==> src/rtl/debounce_pkg.sv <==
// Shared types for the input debouncer: FSM state encoding and glitch counter width.
package debounce_pkg;

  localparam int GLITCH_CNT_W = 8;

  typedef enum logic [1:0] {
    ST_LOW  = 2'd0,
    ST_RISE = 2'd1,
    ST_HIGH = 2'd2,
    ST_FALL = 2'd3
  } debounce_state_e;

endpackage

==> src/rtl/bit_synchronizer.sv <==
// Multi-flop synchronizer for a single asynchronous bit; q is the last stage.
module bit_synchronizer #(
  parameter int   STAGES      = 2,
  parameter logic RESET_VALUE = 1'b0
) (
  input  logic clk_i,
  input  logic rst_i,
  input  logic d_i,
  output logic q_o
);

  logic [STAGES-1:0] chain_q;

  always_ff @(posedge clk_i) begin
    if (rst_i) begin
      chain_q <= {STAGES{RESET_VALUE}};
    end else begin
      chain_q <= {chain_q[STAGES-2:0], d_i};
    end
  end

  assign q_o = chain_q[STAGES-1];

endmodule

==> src/rtl/input_debouncer.sv <==
// Synchronizes and debounces a raw level; a change is accepted after DEBOUNCE_CYCLES stable cycles.
// Optional rejected-glitch counter port enabled by INPUT_DEBOUNCER_GLITCH_CNT_EN.
//
// state   | meaning
// ST_LOW  | accepted level is 0, waiting for a 1 on sync_q
// ST_RISE | qualifying a 0->1 change, cnt counts stable cycles
// ST_HIGH | accepted level is 1, waiting for a 0 on sync_q
// ST_FALL | qualifying a 1->0 change, cnt counts stable cycles
module input_debouncer
  import debounce_pkg::*;
#(
  parameter int   SYNC_STAGES     = 2,
  parameter int   DEBOUNCE_CYCLES = 16,
  parameter logic RESET_VALUE     = 1'b0
) (
  input  logic clk_i,
  input  logic rst_i,
  input  logic async_i,
  input  logic enable_i,
  output logic level_o,
  output logic busy_o
`ifdef INPUT_DEBOUNCER_GLITCH_CNT_EN
  ,
  output logic [GLITCH_CNT_W-1:0] glitch_count_o
`endif
);

  localparam int                    CNT_W    = $clog2(DEBOUNCE_CYCLES + 1);
  localparam logic [CNT_W-1:0]      CNT_LAST = CNT_W'(DEBOUNCE_CYCLES - 1);
  localparam debounce_state_e       ST_RESET = RESET_VALUE ? ST_HIGH : ST_LOW;

  logic            sync_q;
  debounce_state_e state_q, state_d;
  logic [CNT_W-1:0] cnt_q, cnt_d;
  logic            level_d;

  bit_synchronizer #(
    .STAGES      (SYNC_STAGES),
    .RESET_VALUE (RESET_VALUE)
  ) u_sync (
    .clk_i (clk_i),
    .rst_i (rst_i),
    .d_i   (async_i),
    .q_o   (sync_q)
  );

  always_comb begin
    state_d = state_q;
    cnt_d   = cnt_q;
    level_d = level_o;
    if (!enable_i) begin
      // Drop any qualification in progress; the next one starts from zero.
      cnt_d   = '0;
      state_d = level_o ? ST_HIGH : ST_LOW;
    end else begin
      case (state_q)
        ST_LOW: begin
          if (sync_q) begin
            state_d = ST_RISE;
            cnt_d   = '0;
          end
        end
        ST_RISE: begin
          if (!sync_q) begin
            state_d = ST_LOW;
            cnt_d   = '0;
          end else if (cnt_q == CNT_LAST) begin
            state_d = ST_HIGH;
            level_d = 1'b1;
            cnt_d   = '0;
          end else begin
            cnt_d = cnt_q + 1'b1;
          end
        end
        ST_HIGH: begin
          if (!sync_q) begin
            state_d = ST_FALL;
            cnt_d   = '0;
          end
        end
        ST_FALL: begin
          if (sync_q) begin
            state_d = ST_HIGH;
            cnt_d   = '0;
          end else if (cnt_q == CNT_LAST) begin
            state_d = ST_LOW;
            level_d = 1'b0;
            cnt_d   = '0;
          end else begin
            cnt_d = cnt_q + 1'b1;
          end
        end
        default: begin
          state_d = ST_RESET;
          cnt_d   = '0;
        end
      endcase
    end
  end

  always_ff @(posedge clk_i) begin
    if (rst_i) begin
      state_q <= ST_RESET;
      cnt_q   <= '0;
      level_o <= RESET_VALUE;
    end else begin
      state_q <= state_d;
      cnt_q   <= cnt_d;
      level_o <= level_d;
    end
  end

  assign busy_o = (state_q == ST_RISE) || (state_q == ST_FALL);

`ifdef INPUT_DEBOUNCER_GLITCH_CNT_EN
  logic                    glitch;
  logic [GLITCH_CNT_W-1:0] glitch_cnt_q;

  assign glitch = enable_i && (((state_q == ST_RISE) && !sync_q) ||
                               ((state_q == ST_FALL) &&  sync_q));

  always_ff @(posedge clk_i) begin
    if (rst_i) begin
      glitch_cnt_q <= '0;
    end else if (glitch && (glitch_cnt_q != {GLITCH_CNT_W{1'b1}})) begin
      glitch_cnt_q <= glitch_cnt_q + 1'b1;
    end
  end

  assign glitch_count_o = glitch_cnt_q;
`endif

endmodule
==> config.mk <==
export PLATFORM = ihp-sg13g2
export DESIGN_NAME = input_debouncer
export DESIGN_NICKNAME = d
export VERILOG_FILES = /design/src/rtl/debounce_pkg.sv /design/src/rtl/bit_synchronizer.sv /design/src/rtl/input_debouncer.sv
export SDC_FILE = /design/constraint.sdc
export NUM_CORES = 1
export LEC_CHECK = 0
export BUFFER_PORTS_ARGS = -buffer_cell sg13g2_buf_1
export CAP_MARGIN = 20
export CELL_PAD_IN_SITES_DETAIL_PLACEMENT = 2
export CELL_PAD_IN_SITES_GLOBAL_PLACEMENT = 2
export CORE_AREA = 35 35 98 101
export CTS_CLUSTER_SIZE = 7
export DETAILED_ROUTE_END_ITERATION = 8
export DIE_AREA = 0 0 133 136
export GPL_TIMING_DRIVEN = 0
export PLACE_DENSITY = 0.6
export SLEW_MARGIN = 5
export SYNTH_ARGS = -nofsm -noshare
export SYNTH_HDL_FRONTEND = slang
export SYNTH_SLANG_ARGS = --single-unit
export TNS_END_PERCENT = 10
==> constraint.sdc <==
create_clock -name clk_i -period 2.45 [get_ports clk_i]
set_clock_uncertainty 0.1 [all_clocks]
set_input_delay 0.245 -clock clk_i [delete_from_list [all_inputs] [get_ports clk_i]]
set_output_delay 0.245 -clock clk_i [all_outputs]
set_load 0.1 [all_outputs]
==> ihp-sg13g2_excerpts/config.mk <==
# Excerpt of ihp-sg13g2/config.mk
# The design's config.mk overrides what is set with ?=.
export DONT_USE_CELLS += \
sg13g2_lgcp_1 \
sg13g2_sighold \
sg13g2_slgcp_1 \
sg13g2_dfrbp_2
export IO_PLACER_V ?= Metal2
export IO_PLACER_H ?= Metal3
export CORE_MARGIN ?= 17.5
export PLACE_DENSITY ?= 0.65
export MIN_ROUTING_LAYER    ?= Metal2
export MAX_ROUTING_LAYER    ?= Metal5
==> ihp-sg13g2_excerpts/tech.lef <==
# Excerpt of ihp-sg13g2/lef/sg13g2_tech.lef
LAYER Metal2
  TYPE ROUTING ;
  DIRECTION VERTICAL ;
  PITCH 0.48 ;
  WIDTH 0.20 ;
END Metal2
LAYER Metal3
  TYPE ROUTING ;
  DIRECTION HORIZONTAL ;
  PITCH 0.42 ;
  WIDTH 0.20 ;
END Metal3
LAYER Metal4
  TYPE ROUTING ;
  DIRECTION VERTICAL ;
  PITCH 0.48 ;
  WIDTH 0.20 ;
END Metal4
LAYER Metal5
  TYPE ROUTING ;
  DIRECTION HORIZONTAL ;
  PITCH 0.42 ;
  WIDTH 0.20 ;
END Metal5
# Excerpt of ihp-sg13g2/lef/sg13g2_stdcell.lef
SITE CoreSite
  CLASS CORE ;
  SIZE 0.48 BY 3.78 ;
END CoreSite
==> ihp-sg13g2_excerpts/setRC.tcl <==
# Excerpt of ihp-sg13g2/setRC.tcl
# kohm/um and pF/um, for estimates until the routed wires are extracted.
set_layer_rc -layer Metal2 -resistance 2.53519E-03 -capacitance 1.69121E-04
set_layer_rc -layer Metal3 -resistance 1.54329E-03 -capacitance 1.82832E-04
set_layer_rc -layer Metal4 -resistance 6.31424E-04 -capacitance 1.66454E-04
set_layer_rc -layer Metal5 -resistance 6.84051E-04 -capacitance 8.57431E-05
set_wire_rc -signal -resistance 2.07259E-03 -capacitance 1.73072E-04
set_wire_rc -clock -resistance 2.48603E-03 -capacitance 1.44812E-04
==> ihp-sg13g2_excerpts/cells.lib <==
/* Excerpt of the cell library that the flow read, with its values unchanged. Cells: for some kinds
   of gate, the type with the most instances after synthesis of run 1. Some cells of the worst setup
   path after synthesis of run 1 are included. Delay tables are given for some arcs of that path,
   cut to the rows and columns near its slews and loads. Other cells, attributes and tables are
   omitted. */
/* ihp-sg13g2/lib/sg13g2_stdcell_typ_1p20V_25C.lib */
library (sg13g2_stdcell_typ_1p20V_25C) {
  delay_model : table_lookup;
  capacitive_load_unit (1,pf);
  leakage_power_unit : "1pW";
  time_unit : "1ns";
  voltage_unit : "1V";
  nom_temperature : 25;
  nom_voltage : 1.2;
  operating_conditions (sg13g2_stdcell_typ_1p20V_25C) {
    process : 1;
    temperature : 25;
    voltage : 1.2;
  }
  lu_table_template (TIMING_DELAY_7x7ds1) {
    variable_1 : input_net_transition;
    variable_2 : total_output_net_capacitance;
  }
  cell (sg13g2_a21oi_1) {
    area : 9.072;
    cell_leakage_power : 114.477;
    pin (Y) {
      direction : "output";
      function : "!((A1*A2)+B1)";
      timing () {
        related_pin : "A2";
        timing_sense : negative_unate;
        timing_type : combinational;
        cell_rise (TIMING_DELAY_7x7ds1) {
          index_1 ("0.0186, 0.0966");
          index_2 ("0.001, 0.0234, 0.039");
          values ( \
            "0.0549455, 0.186451, 0.276798", \
            "0.0831245, 0.219637, 0.310125" \
          );
        }
      }
    }
    pin (A1) {
      direction : "input";
      capacitance : 0.00301392;
      rise_capacitance : 0.00298592;
      fall_capacitance : 0.00304192;
    }
    pin (A2) {
      direction : "input";
      capacitance : 0.00304949;
      rise_capacitance : 0.00309582;
      fall_capacitance : 0.00300316;
    }
    pin (B1) {
      direction : "input";
      capacitance : 0.00287829;
      rise_capacitance : 0.0029488;
      fall_capacitance : 0.00280779;
    }
  }
  cell (sg13g2_dfrbpq_1) {
    area : 48.9888;
    cell_leakage_power : 510.516;
    pin (Q) {
      direction : "output";
      function : "IQ";
      timing () {
        related_pin : "CLK";
        timing_sense : non_unate;
        timing_type : rising_edge;
        cell_rise (TIMING_DELAY_7x7ds1) {
          index_1 ("0.0186, 0.0966, 0.174");
          index_2 ("0.0648, 0.108, 0.18, 0.3");
          values ( \
            "0.336742, 0.456284, 0.655461, 0.98727", \
            "0.374646, 0.494267, 0.693571, 1.02603", \
            "0.400172, 0.519756, 0.718981, 1.05283" \
          );
        }
      }
    }
    pin (CLK) {
      direction : "input";
      capacitance : 0.00276968;
      rise_capacitance : 0.00296935;
      fall_capacitance : 0.00253673;
    }
    pin (D) {
      direction : "input";
      capacitance : 0.00141962;
      rise_capacitance : 0.00140953;
      fall_capacitance : 0.00142972;
    }
    pin (RESET_B) {
      direction : "input";
      capacitance : 0.00508666;
      rise_capacitance : 0.00509659;
      fall_capacitance : 0.00507838;
    }
    ff (IQ,IQN) {
      clear : "RESET_B'";
      clocked_on : "CLK";
      next_state : "D";
    }
  }
  cell (sg13g2_inv_1) {
    area : 5.4432;
    cell_leakage_power : 63.0032;
    pin (Y) {
      direction : "output";
      function : "!(A)";
      timing () {
        related_pin : "A";
        timing_sense : negative_unate;
        timing_type : combinational;
        cell_fall (TIMING_DELAY_7x7ds1) {
          index_1 ("0.174, 0.3294, 0.6408");
          index_2 ("0.001, 0.0234");
          values ( \
            "0.0504068, 0.151895", \
            "0.0639681, 0.20284", \
            "0.0825663, 0.278092" \
          );
        }
      }
    }
    pin (A) {
      direction : "input";
      capacitance : 0.00286745;
      rise_capacitance : 0.0029192;
      fall_capacitance : 0.00281571;
    }
  }
  cell (sg13g2_nand2_1) {
    area : 7.2576;
    cell_leakage_power : 81.2456;
    pin (Y) {
      direction : "output";
      function : "!(A*B)";
    }
    pin (A) {
      direction : "input";
      capacitance : 0.00288593;
      rise_capacitance : 0.00292764;
      fall_capacitance : 0.00284422;
    }
    pin (B) {
      direction : "input";
      capacitance : 0.00297812;
      rise_capacitance : 0.00309603;
      fall_capacitance : 0.0028602;
    }
  }
  cell (sg13g2_nand3b_1) {
    area : 12.7008;
    pin (Y) {
      direction : "output";
      function : "!(!A_N*B*C)";
      timing () {
        related_pin : "C";
        timing_sense : negative_unate;
        timing_type : combinational;
        cell_fall (TIMING_DELAY_7x7ds1) {
          index_1 ("0.0966, 0.174, 0.3294");
          index_2 ("0.001, 0.0234");
          values ( \
            "0.0852217, 0.226951", \
            "0.10193, 0.253028", \
            "0.125252, 0.297875" \
          );
        }
      }
    }
    pin (A_N) {
      direction : "input";
      capacitance : 0.00222256;
      rise_capacitance : 0.00225252;
      fall_capacitance : 0.00219259;
    }
    pin (B) {
      direction : "input";
      capacitance : 0.00297309;
      rise_capacitance : 0.00307879;
      fall_capacitance : 0.00286738;
    }
    pin (C) {
      direction : "input";
      capacitance : 0.00298984;
      rise_capacitance : 0.00311115;
      fall_capacitance : 0.00286853;
    }
  }
  cell (sg13g2_nor2_2) {
    area : 10.8864;
    pin (Y) {
      direction : "output";
      function : "!(A+B)";
      timing () {
        related_pin : "A";
        timing_sense : negative_unate;
        timing_type : combinational;
        cell_rise (TIMING_DELAY_7x7ds1) {
          index_1 ("0.0966, 0.174, 0.3294");
          index_2 ("0.001, 0.0234");
          values ( \
            "0.0627281, 0.136898", \
            "0.0745904, 0.16073", \
            "0.0886413, 0.198483" \
          );
        }
      }
    }
    pin (A) {
      direction : "input";
      capacitance : 0.00580332;
      rise_capacitance : 0.0057576;
      fall_capacitance : 0.00584904;
    }
    pin (B) {
      direction : "input";
      capacitance : 0.00560432;
      rise_capacitance : 0.00575112;
      fall_capacitance : 0.00545751;
    }
  }
  cell (sg13g2_nor3_1) {
    area : 9.072;
    cell_leakage_power : 95.0841;
    pin (Y) {
      direction : "output";
      function : "!(A+B+C)";
    }
    pin (A) {
      direction : "input";
      capacitance : 0.00301098;
      rise_capacitance : 0.00297013;
      fall_capacitance : 0.00305182;
    }
    pin (B) {
      direction : "input";
      capacitance : 0.00302226;
      rise_capacitance : 0.00301265;
      fall_capacitance : 0.00303188;
    }
    pin (C) {
      direction : "input";
      capacitance : 0.00289876;
      rise_capacitance : 0.00297618;
      fall_capacitance : 0.00282134;
    }
  }
}
Use of the excerpt's cells after synthesis of run 1
{ "synth_cells_by_type": {"columns": ["cell", "count", "total_area_um2"], "rows": [
  ["dfrbpq_1", 10, 489.9],
  ["a21oi_1", 5, 45.4],
  ["nor3_1", 5, 45.4],
  ["inv_1", 5, 27.2],
  ["nand2_1", 4, 29.0],
  ["nand3b_1", 2, 25.4],
  ["nor2_2", 1, 10.9],
  ["types not in the excerpt (14)", 26, 270.3],
  ["total", 58, 943.5]
]} }

Worst setup path after synthesis of run 1, arc by arc
Ideal clock, no wire load.
{ "synth_launch": {"path_type": "flip-flop to flip-flop", "launch_clk_at_ns": 0.0000} }
{ "synth_arcs": {"columns": ["cell", "pins", "edges", "in_slew_ns", "fanout", "load_pF", "arc_delay_ns"], "rows": [
  ["dfrbpq_1", "CLK to Q", "rise to rise", 0.0000, 5, 0.1118, 0.4576],
  ["inv_1", "A to Y", "rise to fall", 0.4574, 6, 0.0201, 0.2099],
  ["nor2_2", "A to Y", "fall to rise", 0.1549, 5, 0.0155, 0.1256],
  ["nand3b_1", "C to Y", "rise to fall", 0.1013, 1, 0.0030, 0.0990],
  ["a21oi_1", "A2 to Y", "fall to rise", 0.0578, 1, 0.0014, 0.0715]
]} }
{ "synth_capture": {"arrival_ns": 0.9636, "t_required_ns": 2.2219, "path_slack_ns": 1.2584} }

==> results of run 1 <==
[layer usage]
metal   share of wire [%]  up-vias
Metal5                  0        -
Metal1                  -      231
Metal3                 43        2
Metal2                 57      189
Metal4               0.17        0
[final cells by class]
type	count	area, sq um
flip-flops and latches	10	489.9
fillers	282	2731
repair buffers	5	36.29
inverters	5	27.22
clock buffers	3	27.22
tie cells	10	72.58
multi-input cells	42	419.1
[cells in the final DEF (no fill, tap or decap), types with 2 or more instances in the layout]
cell and n:
sg13g2_nor2_1 3, sg13g2_nor3_1 5, sg13g2_a21oi_1 5, sg13g2_nand2_1 4
sg13g2_tiehi 10, sg13g2_xnor2_1 2, sg13g2_a21o_1 2, sg13g2_inv_1 5
sg13g2_dfrbpq_1 10, sg13g2_nand2b_1 3, sg13g2_buf_1 5, sg13g2_nand3b_1 2
sg13g2_o21ai_1 3, sg13g2_buf_2 3, sg13g2_nor2b_1 4, sg13g2_nand3_1 2
[power breakdown]
group | switching, mW | internal (mW)
registers | 0.00238 | 0.224
logic | 0.0172 | 0.00665
clock network | 0.0378 | 0.0245
[flip-flops by register name, indices dropped and copies added (netlist names)]
name            cells
state_q             2
cnt_q               5
u_sync.chain_q      2
level_o             1
[path summary, 6_finish.rpt]
check | cells past startpoint | from | endpoint
hold reg to reg | 1 | u_sync.chain_q[0]$_SDFF_PP0_ | u_sync.chain_q[1]$_SDFF_PP0_
hold / removal | 2 | async_i | u_sync.chain_q[0]$_SDFF_PP0_
setup reg to reg | 4 | u_sync.chain_q[1]$_SDFF_PP0_ | cnt_q[3]$_SDFFE_PP0P_
setup / recovery | 4 | u_sync.chain_q[1]$_SDFF_PP0_ | cnt_q[3]$_SDFFE_PP0P_
[critical path, delay by kind of cell (launching register included)]
family / cells / cell delay [ns]
and+or+nand+nor: 1 / 0.22
xor gates and xnor gates: 1 / 0.29
DFF: 1 / 0.25
AOI/OAI and AO/OA: 2 / 0.15
[cells by family after synthesis]
| family | count (synthesis) | synth area share, % |
|---|---|---|
| AND/OR/NAND/NOR | 27 | 26.35 |
| AO/OA/AOI/OAI | 12 | 13.07 |
| flip-flops | 10 | 51.93 |
| buffers and inverters | 5 | 2.885 |
| XOR/XNOR | 2 | 3.077 |
| multiplexers | 1 | 1.923 |
| other | 1 | 0.7693 |
==> summary by stage, run 1 <==
Outcome
The flow ran to the end, and the final reports show no timing, DRC or antenna violations.

Synth
The synthesized netlist occupies a cell area of roughly 940 sq um. Of the synthesized area, sequential elements account for around half. The commonest cells after synthesis are sg13g2_dfrbpq_1, sg13g2_a21oi_1, sg13g2_inv_1, sg13g2_nor3_1. The post-synthesis cell type with the largest combined area is sg13g2_dfrbpq_1. The synthesized instance count is 58. The synthesized design contains 10 register bits. Sorting the synthesized cells by area gives the leading types as sg13g2_dfrbpq_1, sg13g2_a21oi_1, sg13g2_nor3_1. The library cell with the highest instance count after synthesis is sg13g2_dfrbpq_1.

The synthesized area divided by synthesized cell count is 16.27 sq um. The most used flip-flop cell after synthesis is sg13g2_dfrbpq_1. The count of unique library cells instantiated by Yosys is 21. The number of warnings printed during yosys synthesis is 1. The share of the synthesized area in the top cell type is a little over 50%.

Final layout
The area growth from synthesis to final layout is 13.65%. The fraction of final layout cells with drive strength greater than 1 is around 6.7%. The final net count is just over 80. After routing the design area is 1072 sq um. The number of diodes is 0. Measured on the finished design, the core utilization comes to 28.20%. The final cell count without fillers is 75.

Timing
At the pin with the least slew margin, the transition time is between 0.4 and 0.5 ns. The max-fanout violation count is 0. Headroom to the max-slew limit came out at slightly above 80%.

Setup violations remaining at the end of the flow were counted as 0. Across all hold checks on the routed design, the worst slack comes to 0.1150 ns. The fmax is 879.9 MHz. Adding up every negative setup slack in the final design gives 0 ns. Setup repair after global routing left no endpoint under its margin. The worst path uses between 40% and 50% of the clock period. The post-route minimum period is ~1.1 ns. The final count of pins violating max slew is 0. The final number of hold-violating endpoints is 0. Setup slack closes at ~1.3 ns.

Worst setup path
For this design, the slowest cell found on the critical path is sg13g2_xnor2_1. Walking the worst path, the cells encountered are xnor2_1, and2_2, o21ai_1, a21oi_1. For the worst setup path, the data required time is 2.39 ns. The data arrival time of the worst path is 1.08 ns. The category of the critical setup timing path is reg -> reg. The slack of the worst reg-to-reg path is roughly 1.3 ns. The highest net fanout along the worst path is 7. The largest single stage delay on the critical path is approximately 0.29 ns. The worst setup path is captured at a flop. The critical path startpoint category is a flop.

Global routing
The number of antenna violations at the first check in global routing is 0. The global routing stage identified its most utilized layer as Metal2. Entering global routing, the biggest net connects 8 pins. The via count of the first global-routing pass is 455.

Global routing consumed, on the Metal3 layer, ~2.4% of the routing resources. The Metal4 capacity usage during global routing is 0%. The all-layer global routing usage is between 1 and 1.5%. The first global-routing pass estimated roughly 2800 microns of wire.

The total overflow left after global routing is 0. The routing usage on Metal2 is under 10%.

Place
The estimated wirelength of the detail-placed design is around 1400 microns. The number of cells in the design after placement is slightly above 70. The count of input and output buffers is 5. After detailed placement, the total cell area comes to 1045 sq um. The congestion estimate from routability-driven global placement came to about 0.46.

Before CTS, the worst setup slack after placement is approximately 1.3 ns.

Power
The analysis attributes to cell leakage a power of ~170 nW. After layout, the design draws a total of ~0.31 mW. The maximum ir drop on the vdd rail is roughly 0.0018 V. Power spread over the standard cell area amounts to 291.7 nW/um^2.

Drt
The number of vias per cell is between 5 and 6. The number of antenna-violating nets in the routed design is 0. In the routed design, unresolved DRC markers number 0. The detailed-routing iteration count for the pre-antenna-repair pass is 3. The detail-routed net length per standard cell is roughly 23 microns. The detailed router put a total of 1005 microns of wire on Metal2. The wire length on Metal4 is 3 microns. For this block, the via count after detailed routing is 422. The Metal3 routed wirelength is between 700 and 800 microns. For this block, the initial DRC count from the detailed router was 15. The total wire length after detailed routing is 1756 microns.

CTS
After clock tree synthesis, the clock-pin slew on the worst setup and hold paths is 0.06 ns. The number of hold buffers added after CTS was 0. For this design, the sink count on the clock tree is 10. For the worst-skew pair, the clock arrives at the later sink with an insertion delay of 0.17 ns. The CTS buffer count is 3. The tree is rooted in a sg13g2_buf_2. The longest clock path from root to sink contains 2 buffers.

The number of setup buffers added after CTS is 0. In this run the number of H-tree levels came out at 1. After clock tree synthesis, the repair step resized 0 gates. The TritonCTS clock tree is built.

Floorplanning
The initial core utilization is around a quarter. In this run the horizontal extent of the chip is 133 microns. The floorplan die area is ~18000 sq um. The die span in y is roughly 140 microns. The number of well-tap cells placed is 0. The core footprint is roughly 3800 sq um.

In this run the core area contains 16 standard-cell rows. The count of boundary I/O pins is 6.

Hold path
The class of the most critical hold timing path is in -> reg.

Flow run
Max-cap violations in this run came to 0.
(Power assumes the default switching activity.)
==> run 2, diff against run 1 <==
- ABC_AREA: not set -> 1
- PLACE_DENSITY: 0.6 -> 0.61
- clock period: 2.45 -> 1.16 ns (I/O delays scaled with it)
==> run 2 against run 1 <==
  * Synthesized cell count rose by 5.2%
  * Die area is the same
  * Via count down 6.6%
  * Register-to-register slack worse by 1.2 ns
  * Worst hold slack lost 0.11 ns
  * Flip-flop and latch count unchanged
  * Critical path type unchanged
==> summary by stage, run 2 <==
Outcome
The run finished with clean final reports.

Worst setup path
The critical path capture point type is a flop. The signal on the critical path passes through nand2_2, nor2b_2, nand3_1, nand2_2, nand2_1, nand2_1, nor2b_1. The number of buffers and inverters on the critical path is 0. Broken down by cell family, the worst path's largest delay share belongs to simple AND/OR/NAND/NOR gates. The category of the critical setup timing path is reg -> reg. The data required time of the critical path is ~1.1 ns.

The largest single stage delay on the critical path is roughly 0.23 ns. The highest net fanout along the worst path is 4. The data arrival time of the worst path is roughly 0.97 ns. For this design, the slowest cell found on the critical path is sg13g2_dfrbpq_1. The worst setup path is launched from a flop.

Synth
The dominant combinational cell family by area after synthesis is simple AND/OR/NAND/NOR gates. The number of warnings printed during yosys synthesis is 1. In the synthesized netlist the dominant register cell turns out to be sg13g2_dfrbpq_1.

The number of synthesized register bits is 10. Synthesis handed over a netlist of a little over 60 instances. In this run the mean area of a mapped cell was ~16 sq um. In the post-synthesis netlist, the cell with the most instances is sg13g2_dfrbpq_1.

The biggest area contributor in the post-synthesis netlist is sg13g2_dfrbpq_1. In the synthesized netlist, mux cells make up 0% of the area. By area the synthesized netlist is led by sg13g2_dfrbpq_1, sg13g2_nand2_1, sg13g2_inv_1.

The synthesized netlist devotes 29.53% of its cell area to simple gates. The sequential element share of the synthesized area is between 50 and 60%. Ranked by instance count, the synthesized netlist is headed by sg13g2_dfrbpq_1, sg13g2_inv_1, sg13g2_nand2_1, sg13g2_a21oi_1, sg13g2_nand2_2. The synthesized netlist devotes 10.08% of its cell area to compound gates. The synthesized netlist occupies a cell area of 952.6 sq um. The count of unique library cells instantiated by Yosys is 17.

The share of the synthesized area in the top cell type is 51.43%. After Yosys synthesis, XOR and XNOR cells account for 3.048% of the synthesized area.

Drt
The detail-routed net length per standard cell is ~21 microns. The number of antenna-violating nets in the routed design is 0. For this block, the initial DRC count from the detailed router was 12.

The DRC violations left is 0. For this block, the routed nets add up to around 1600 microns of wire. The pre-antenna-repair detailed-routing pass consisted of 2 iterations.

Summing over every cut layer, the via total after detailed routing is between 300 and 400. After detailed routing, the number of vias per cell comes to between 4 and 5.

Hold path
The class of the most critical hold timing path is in -> reg.

CTS
In this run the number of H-tree levels came out at 1. The clock latency at the later pin of the worst-skew pair is about 0.16 ns. The clock passes through at most 2 buffers. The TritonCTS clock tree is built. Once the clock tree was built, the setup fixing pass inserted 0 buffers.

CTS saw 10 sinks. The tree is rooted in a sg13g2_buf_2. Buffers inserted during clock tree synthesis total 3.

The post-CTS resize count is 0. The clock transition time at the flip-flop clock pins of the worst setup and hold paths is about 0.070 ns.

Final layout
The most common cell after layout, fill and taps aside is sg13g2_tiehi. Registers take 491.7 sq um. In the layout the commonest cells are sg13g2_tiehi, sg13g2_inv_1, sg13g2_dfrbpq_1. The final net count is 85. The number of filler instances in the final layout is 293. The number of diodes is 0. The area growth from synthesis to layout is 16.19%. The number of flip-flops under the largest register name is 5. The utilization after layout is 29.10%.

The multi-input gate area in the final layout is around 400 sq um. The fraction of final layout cells with drive strength greater than 1 is about a fifth. The count of cells in the finished layout, fillers not included, comes to 80. The register name with the most flops is cnt_q. The area of all placed cells without fillers is 1107 sq um. The largest registers in the layout are cnt_q (5), state_q (2), u_sync.chain_q (2).

Timing
Setup violations remaining at the end of the flow were counted as 0. The worst slew slack as a fraction of its limit is between 80% and 90%. Hold timing on the final database bottoms out at a slack of around 0.0089 ns. The max-fanout violation count is 0. Setup repair after global routing left no endpoint under its margin. Timing would allow up to approximately 980 MHz. The post-route minimum period is between 1 and 1.5 ns. The total negative setup slack is 0 ns. The transition time at the pin with the least slew margin is about 0.42 ns.

The final count of pins violating max slew is 0. In the finished design, the share of the clock period the worst path needs comes to 88.35%. The final number of hold-violating endpoints is 0.

Floorplanning
The number of well-tap cells placed is 0. The x dimension of the die is 133 microns. The die span in y is 136 microns. 6 I/O pins were placed. The initial core utilization is around a quarter. The floorplan step defined a die boundary enclosing 18090 sq um. The core footprint is about 3800 sq um. The standard-cell row count is 16.

Power
Net switching is a little under a fifth of the power. Summed over all nets, the switching power comes to approximately 0.12 mW. For this design the static power due to leakage is between 150 and 200 nW. The share of power burned in combinational logic is around 8%. Cell internal power was estimated by the tool at 0.5489 mW. The share of total power dissipated in the clock network is 21.0%. Sequential cells burn 71.0% of the power.

The power density over the cells is approximately 600 nW/um^2. The maximum ir drop on the vdd rail is between 0.002 and 0.0025 V.

Place
The placed instances occupy a cell area of between 1000 and 1500 sq um. The estimated wirelength of the detail-placed design is approximately 1300 microns. Routability-driven placement finished with a final weighted congestion of around 0.45. The count of input and output buffers is 5. Counting tap cells, the placed design contains a total of 75 instances.

Global routing
Global routing consumed, on the Metal4 layer, 0% of the routing resources. The number of antenna violations at the first check in global routing is 0. In the global route stage, Metal2 resource usage came out at ~3.3%. Global routing finished with a remaining overflow of 0. The via count of the first global-routing pass came to 474. The Metal3 usage is 2.228%.

The largest net degree at the start of global routing is 7. Metal2 is the most crowded layer. Global routing used 1.345% of the available tracks across all layers. The first global-routing pass estimated around 2600 microns of wire.

Flow run
The max capacitance violation total is 0.
## run 2: cell types whose count changed after synthesis, moves of 2 or more
cell,before,now
sg13g2_a22oi_1,1,3
sg13g2_a21o_1,2,0
sg13g2_nor3_2,0,2
sg13g2_nand3b_1,2,0
sg13g2_nand2b_1,3,0
sg13g2_nand2_2,0,4
sg13g2_nand2_1,4,7
sg13g2_nor3_1,5,2
sg13g2_nor2_2,1,3
sg13g2_inv_1,5,9
## run 2: metal layers
metal	up-vias	wire (microns)	part of all wire [%]
Metal5	-	0	0
Metal4	0	0	0
Metal3	0	810	49
Metal2	163	833	51
Metal1	231	-	-
## run 2: stage by stage
stage	power [mW]	setup slack, ns
after floorplan	0.5236	0.08355
after global placement	0.5366	0.1654
after detailed placement	0.5369	0.1457
after CTS	0.6811	0.1131
after global routing	0.6951	0.03551
final	0.6697	0.1352
## run 2: cell families after synthesis
| group | after synthesis |
|---|---|
| xor+xnor | 2 |
| buf+inv | 9 |
| other cells | 1 |
| flops | 10 |
| simple gates | 29 |
| compound gates | 10 |
## run 2: what timing repair did
action / 4_1_cts / 5_1_grt
endpoints found under the setup margin: 0 / 0
hold endpoints to repair: 1 / 0
hold buffers: 1 / 0
## run 2: power by group through the flow
stage	registers [mW]	logic (mW)	clock network, mW
CTS	0.475	0.0542	0.152
floorplan	0.492	0.0319	0
global placement	0.485	0.0520	0
finish	0.475	0.0533	0.141
global route	0.474	0.0607	0.160
detailed placement	0.485	0.0521	0
## run 2: final timing paths
path	from	endpoint	slack, ns	depth (start not counted)
worst min-delay path	rst_i	u_sync.chain_q[1]$_SDFF_PP0_	0.009	2
worst max register to register	cnt_q[0]$_SDFFE_PP0P_	state_q[1]$_SDFFE_PP0P_	0.14	7
worst max-delay path	cnt_q[0]$_SDFFE_PP0P_	state_q[1]$_SDFFE_PP0P_	0.14	7
worst min register to register	u_sync.chain_q[0]$_SDFF_PP0_	u_sync.chain_q[1]$_SDFF_PP0_	0.17	1
## run 2: final cells by class
type	count	area share [%]
clock buffers	4	3.115
inverters	9	4.426
multi-input cells	41	36.72
flip-flops and latches	10	44.43
tie cells	10	6.557
repair buffers	6	4.754
==> run 3, diff against run 2 <==
- ABC_AREA: 1 -> not set
- PLACE_DENSITY: 0.61 -> 0.6
- SKIP_LAST_GASP: not set -> 1
==> run 3 against run 2 <==
  * Die area unchanged
  * Clock-buffer cell count unchanged
  * Register-to-register slack worse by 0.07 ns
  * Setup slack worse by 0.070 ns
  * Routed wire length up 9.1%
  * Combinational power up 5.6%
  * Flip-flop and latch count unchanged
  * Critical path type unchanged
  * Critical path depth down 2
  * Non-clock buffer count up 3
==> summary by stage, run 3 (synthesized netlist as in run 1, its figures left out) <==
Drt
The number of vias per cell is roughly 5.5. The detailed-routing iteration count for the pre-antenna-repair pass is 4. Dividing the detail-routed wire length by the instance count gives approximately 22 microns. After detailed routing, the number of remaining DRC violations is 0. For this block, the routed nets add up to 1794 microns of wire.

For this block, the initial DRC count from the detailed router was 22. The total via count in the routed design is ~440. The detail route stage leaves a number of antenna-violating nets equal to 0.

Final layout
The register name with the most flops is cnt_q. The area of all placed cells without fillers is 1121 sq um. The number of filler instances in the final layout is 280. At the end of the flow the core is filled with cells to ~30%.

The largest registers in the layout are cnt_q (5), state_q (2), u_sync.chain_q (2). The most common cell after layout, fill and taps aside is sg13g2_tiehi. At the end of the flow, the number of nets in the layout was between 80 and 90. The number of flip-flops under the largest register name is 5. Leaving out fill and tap cells, the most frequent cells in the layout are sg13g2_tiehi, sg13g2_buf_1, sg13g2_dfrbpq_1. The number of diodes is 0.

Cells with a size suffix above 1 make up under 10% of the layout. The multi-input gate area in the final layout is roughly 420 sq um. After the flow finishes, the layout carries non-filler instances totaling 80.

Summing all flip-flop and latch instances after layout gives approximately 490 sq um. The area growth from synthesis to layout is 18.85%.

Timing
The post-route minimum period is 1.095 ns. The share of the clock period used by the worst path after layout is a little over nine tenths. The transition time at the pin with the least slew margin is 0.4263 ns. The max-fanout violation count was 0. In the final timing run, aggregate negative setup slack is 0 ns. The fmax is about 910 MHz.

Setup repair after global routing could not meet its margin everywhere. The worst slew slack as a fraction of its limit is between 80% and 90%. The final number of hold-violating endpoints was 0. The final count of pins violating max slew is 0. The number of endpoints failing setup at the final stage is 0. Hold timing on the final database bottoms out at a slack of roughly 0.03 ns.

CTS
The root buffer cell is sg13g2_buf_2. In this run the deepest clock path goes through 2 buffers. The number of levels in the clock H-tree is 1. The clock latency at the later pin of the worst-skew pair is approximately 0.17 ns.

The CTS buffer count is 3. Clock-pin slew was measured on the worst setup and hold paths at 0.06 ns. The TritonCTS clock tree is built.

The number of sinks handled by clock tree synthesis is 10.

Power
The proportion of total power due to net switching is 17.94%. The leakage power is between 150 and 200 nW. The maximum ir drop on the vdd rail is between 0.003 and 0.004 V.

The share of power burned in registers is between 70% and 80%. The internal power consumption is 0.5533 mW. The proportion of power drawn by the clock network is 20.7%. In this run the power spent charging and discharging nets is about 0.12 mW. The share of power burned in combinational logic is between 8 and 9%. For this design the ratio of total power to cell area is 601.5 nW/um^2.

Worst setup path
The data arrival time of the worst path is roughly 1 ns. Of all nets on the critical path, the largest fanout is 7. The data required time of the critical path is 1.10 ns. The critical path capture point type is a flop.

STA classifies the critical path startpoint as a flop. The worst setup path is of the reg -> reg kind.

Global routing
The first-pass GRT wire length is roughly 2600 microns. The total overflow left after global routing is 0. The via count of the first global-routing pass is ~430. The largest net degree at the start of global routing is 8. For this run, the total global-route usage over all layers was measured as between 1 and 1.5%.

The number of antenna violations at the first check in global routing is 0.

Floorplanning
The flow inserted 0 tap cells. For this configuration, the core starts out at a cell density of between 20% and 30%. The floorplan die area is between 15000 and 20000 sq um. The die span in y is 136 microns.

In this run the count of I/O pins placed on the die edge is 6. The x dimension of the die is around 130 microns. The standard-cell row count is 16. The core footprint is between 3000 and 4000 sq um.

Place
The congestion estimate from routability-driven global placement came to ~0.46. Once placement finished, the instance area stood at roughly 1000 sq um. Buffers placed on the I/O ports in this run total 5. The number of cells in the design after placement is 72.

Hold path
The tightest min-delay check is of the in -> reg type.

Flow run
The max capacitance violation total is 0.

Outcome
The flow ran to the end, and the final reports show no timing, DRC or antenna violations.
run 3: worst paths after layout:
path / slack (ns) / to / depth (start not counted) / from
worst max register to register: 0.07 / cnt_q[3]$_SDFFE_PP0P_ / 5 / u_sync.chain_q[1]$_SDFF_PP0_
worst min register to register: 0.17 / u_sync.chain_q[1]$_SDFF_PP0_ / 1 / u_sync.chain_q[0]$_SDFF_PP0_
worst max-delay path: 0.07 / cnt_q[3]$_SDFFE_PP0P_ / 5 / u_sync.chain_q[1]$_SDFF_PP0_
worst min-delay path: 0.03 / u_sync.chain_q[0]$_SDFF_PP0_ / 2 / rst_i
run 3: what timing repair did:
item	4_1_cts	5_1_grt
hold buffers	1	0
endpoints found under the setup margin	0	5
gates resized for setup	0	1
setup buffers	0	3
hold endpoints to repair	1	0
run 3: critical path, stage by stage (launching register included):
cell and delay (ns):
sg13g2_dfrbpq_1 0.24, sg13g2_xnor2_1 0.21, sg13g2_buf_1 0.12, sg13g2_nor3_1 0.14
sg13g2_o21ai_1 0.09, sg13g2_a21oi_1 0.07
run 3: metrics by stage:
step                      power, mW  setup WS [ns]
after floorplan              0.5245         0.1372
after global placement       0.5378        0.03883
after detailed placement     0.5376        0.05998
after CTS                    0.6832        0.03559
after global routing         0.7028       -0.02266
final                        0.6744        0.06513
run 3: layout make-up:
class,instances,share of cell area (%)
flip-flops and latches,10,44.01
multi-input cells,42,37.38
repair buffers,9,6.634
tie cells,10,6.472
clock buffers,4,3.074
inverters,5,2.427
run 3: power by group through the flow:
stage          Clock, mW  Sequential [mW]  Combinational [mW]
6_report           0.140            0.478              0.0563
5_1_grt            0.165            0.477              0.0610
4_1_cts            0.153            0.477              0.0527
3_5_place_dp           0            0.487              0.0506
3_3_place_gp           0            0.487              0.0509
2_1_floorplan          0            0.500              0.0242
run 3: metal layers:
| layer | track usage, % | wire length (microns) | vias to the layer above | part of all wire, % |
|---|---|---|---|---|
| Metal1 | - | - | 239 | - |
| Metal4 | 0 | 53 | 0 | 3.0 |
| Metal5 | 0 | 0 | - | 0 |
| Metal2 | 3.474 | 1025 | 195 | 57 |
| Metal3 | 2.169 | 715 | 9 | 40 |
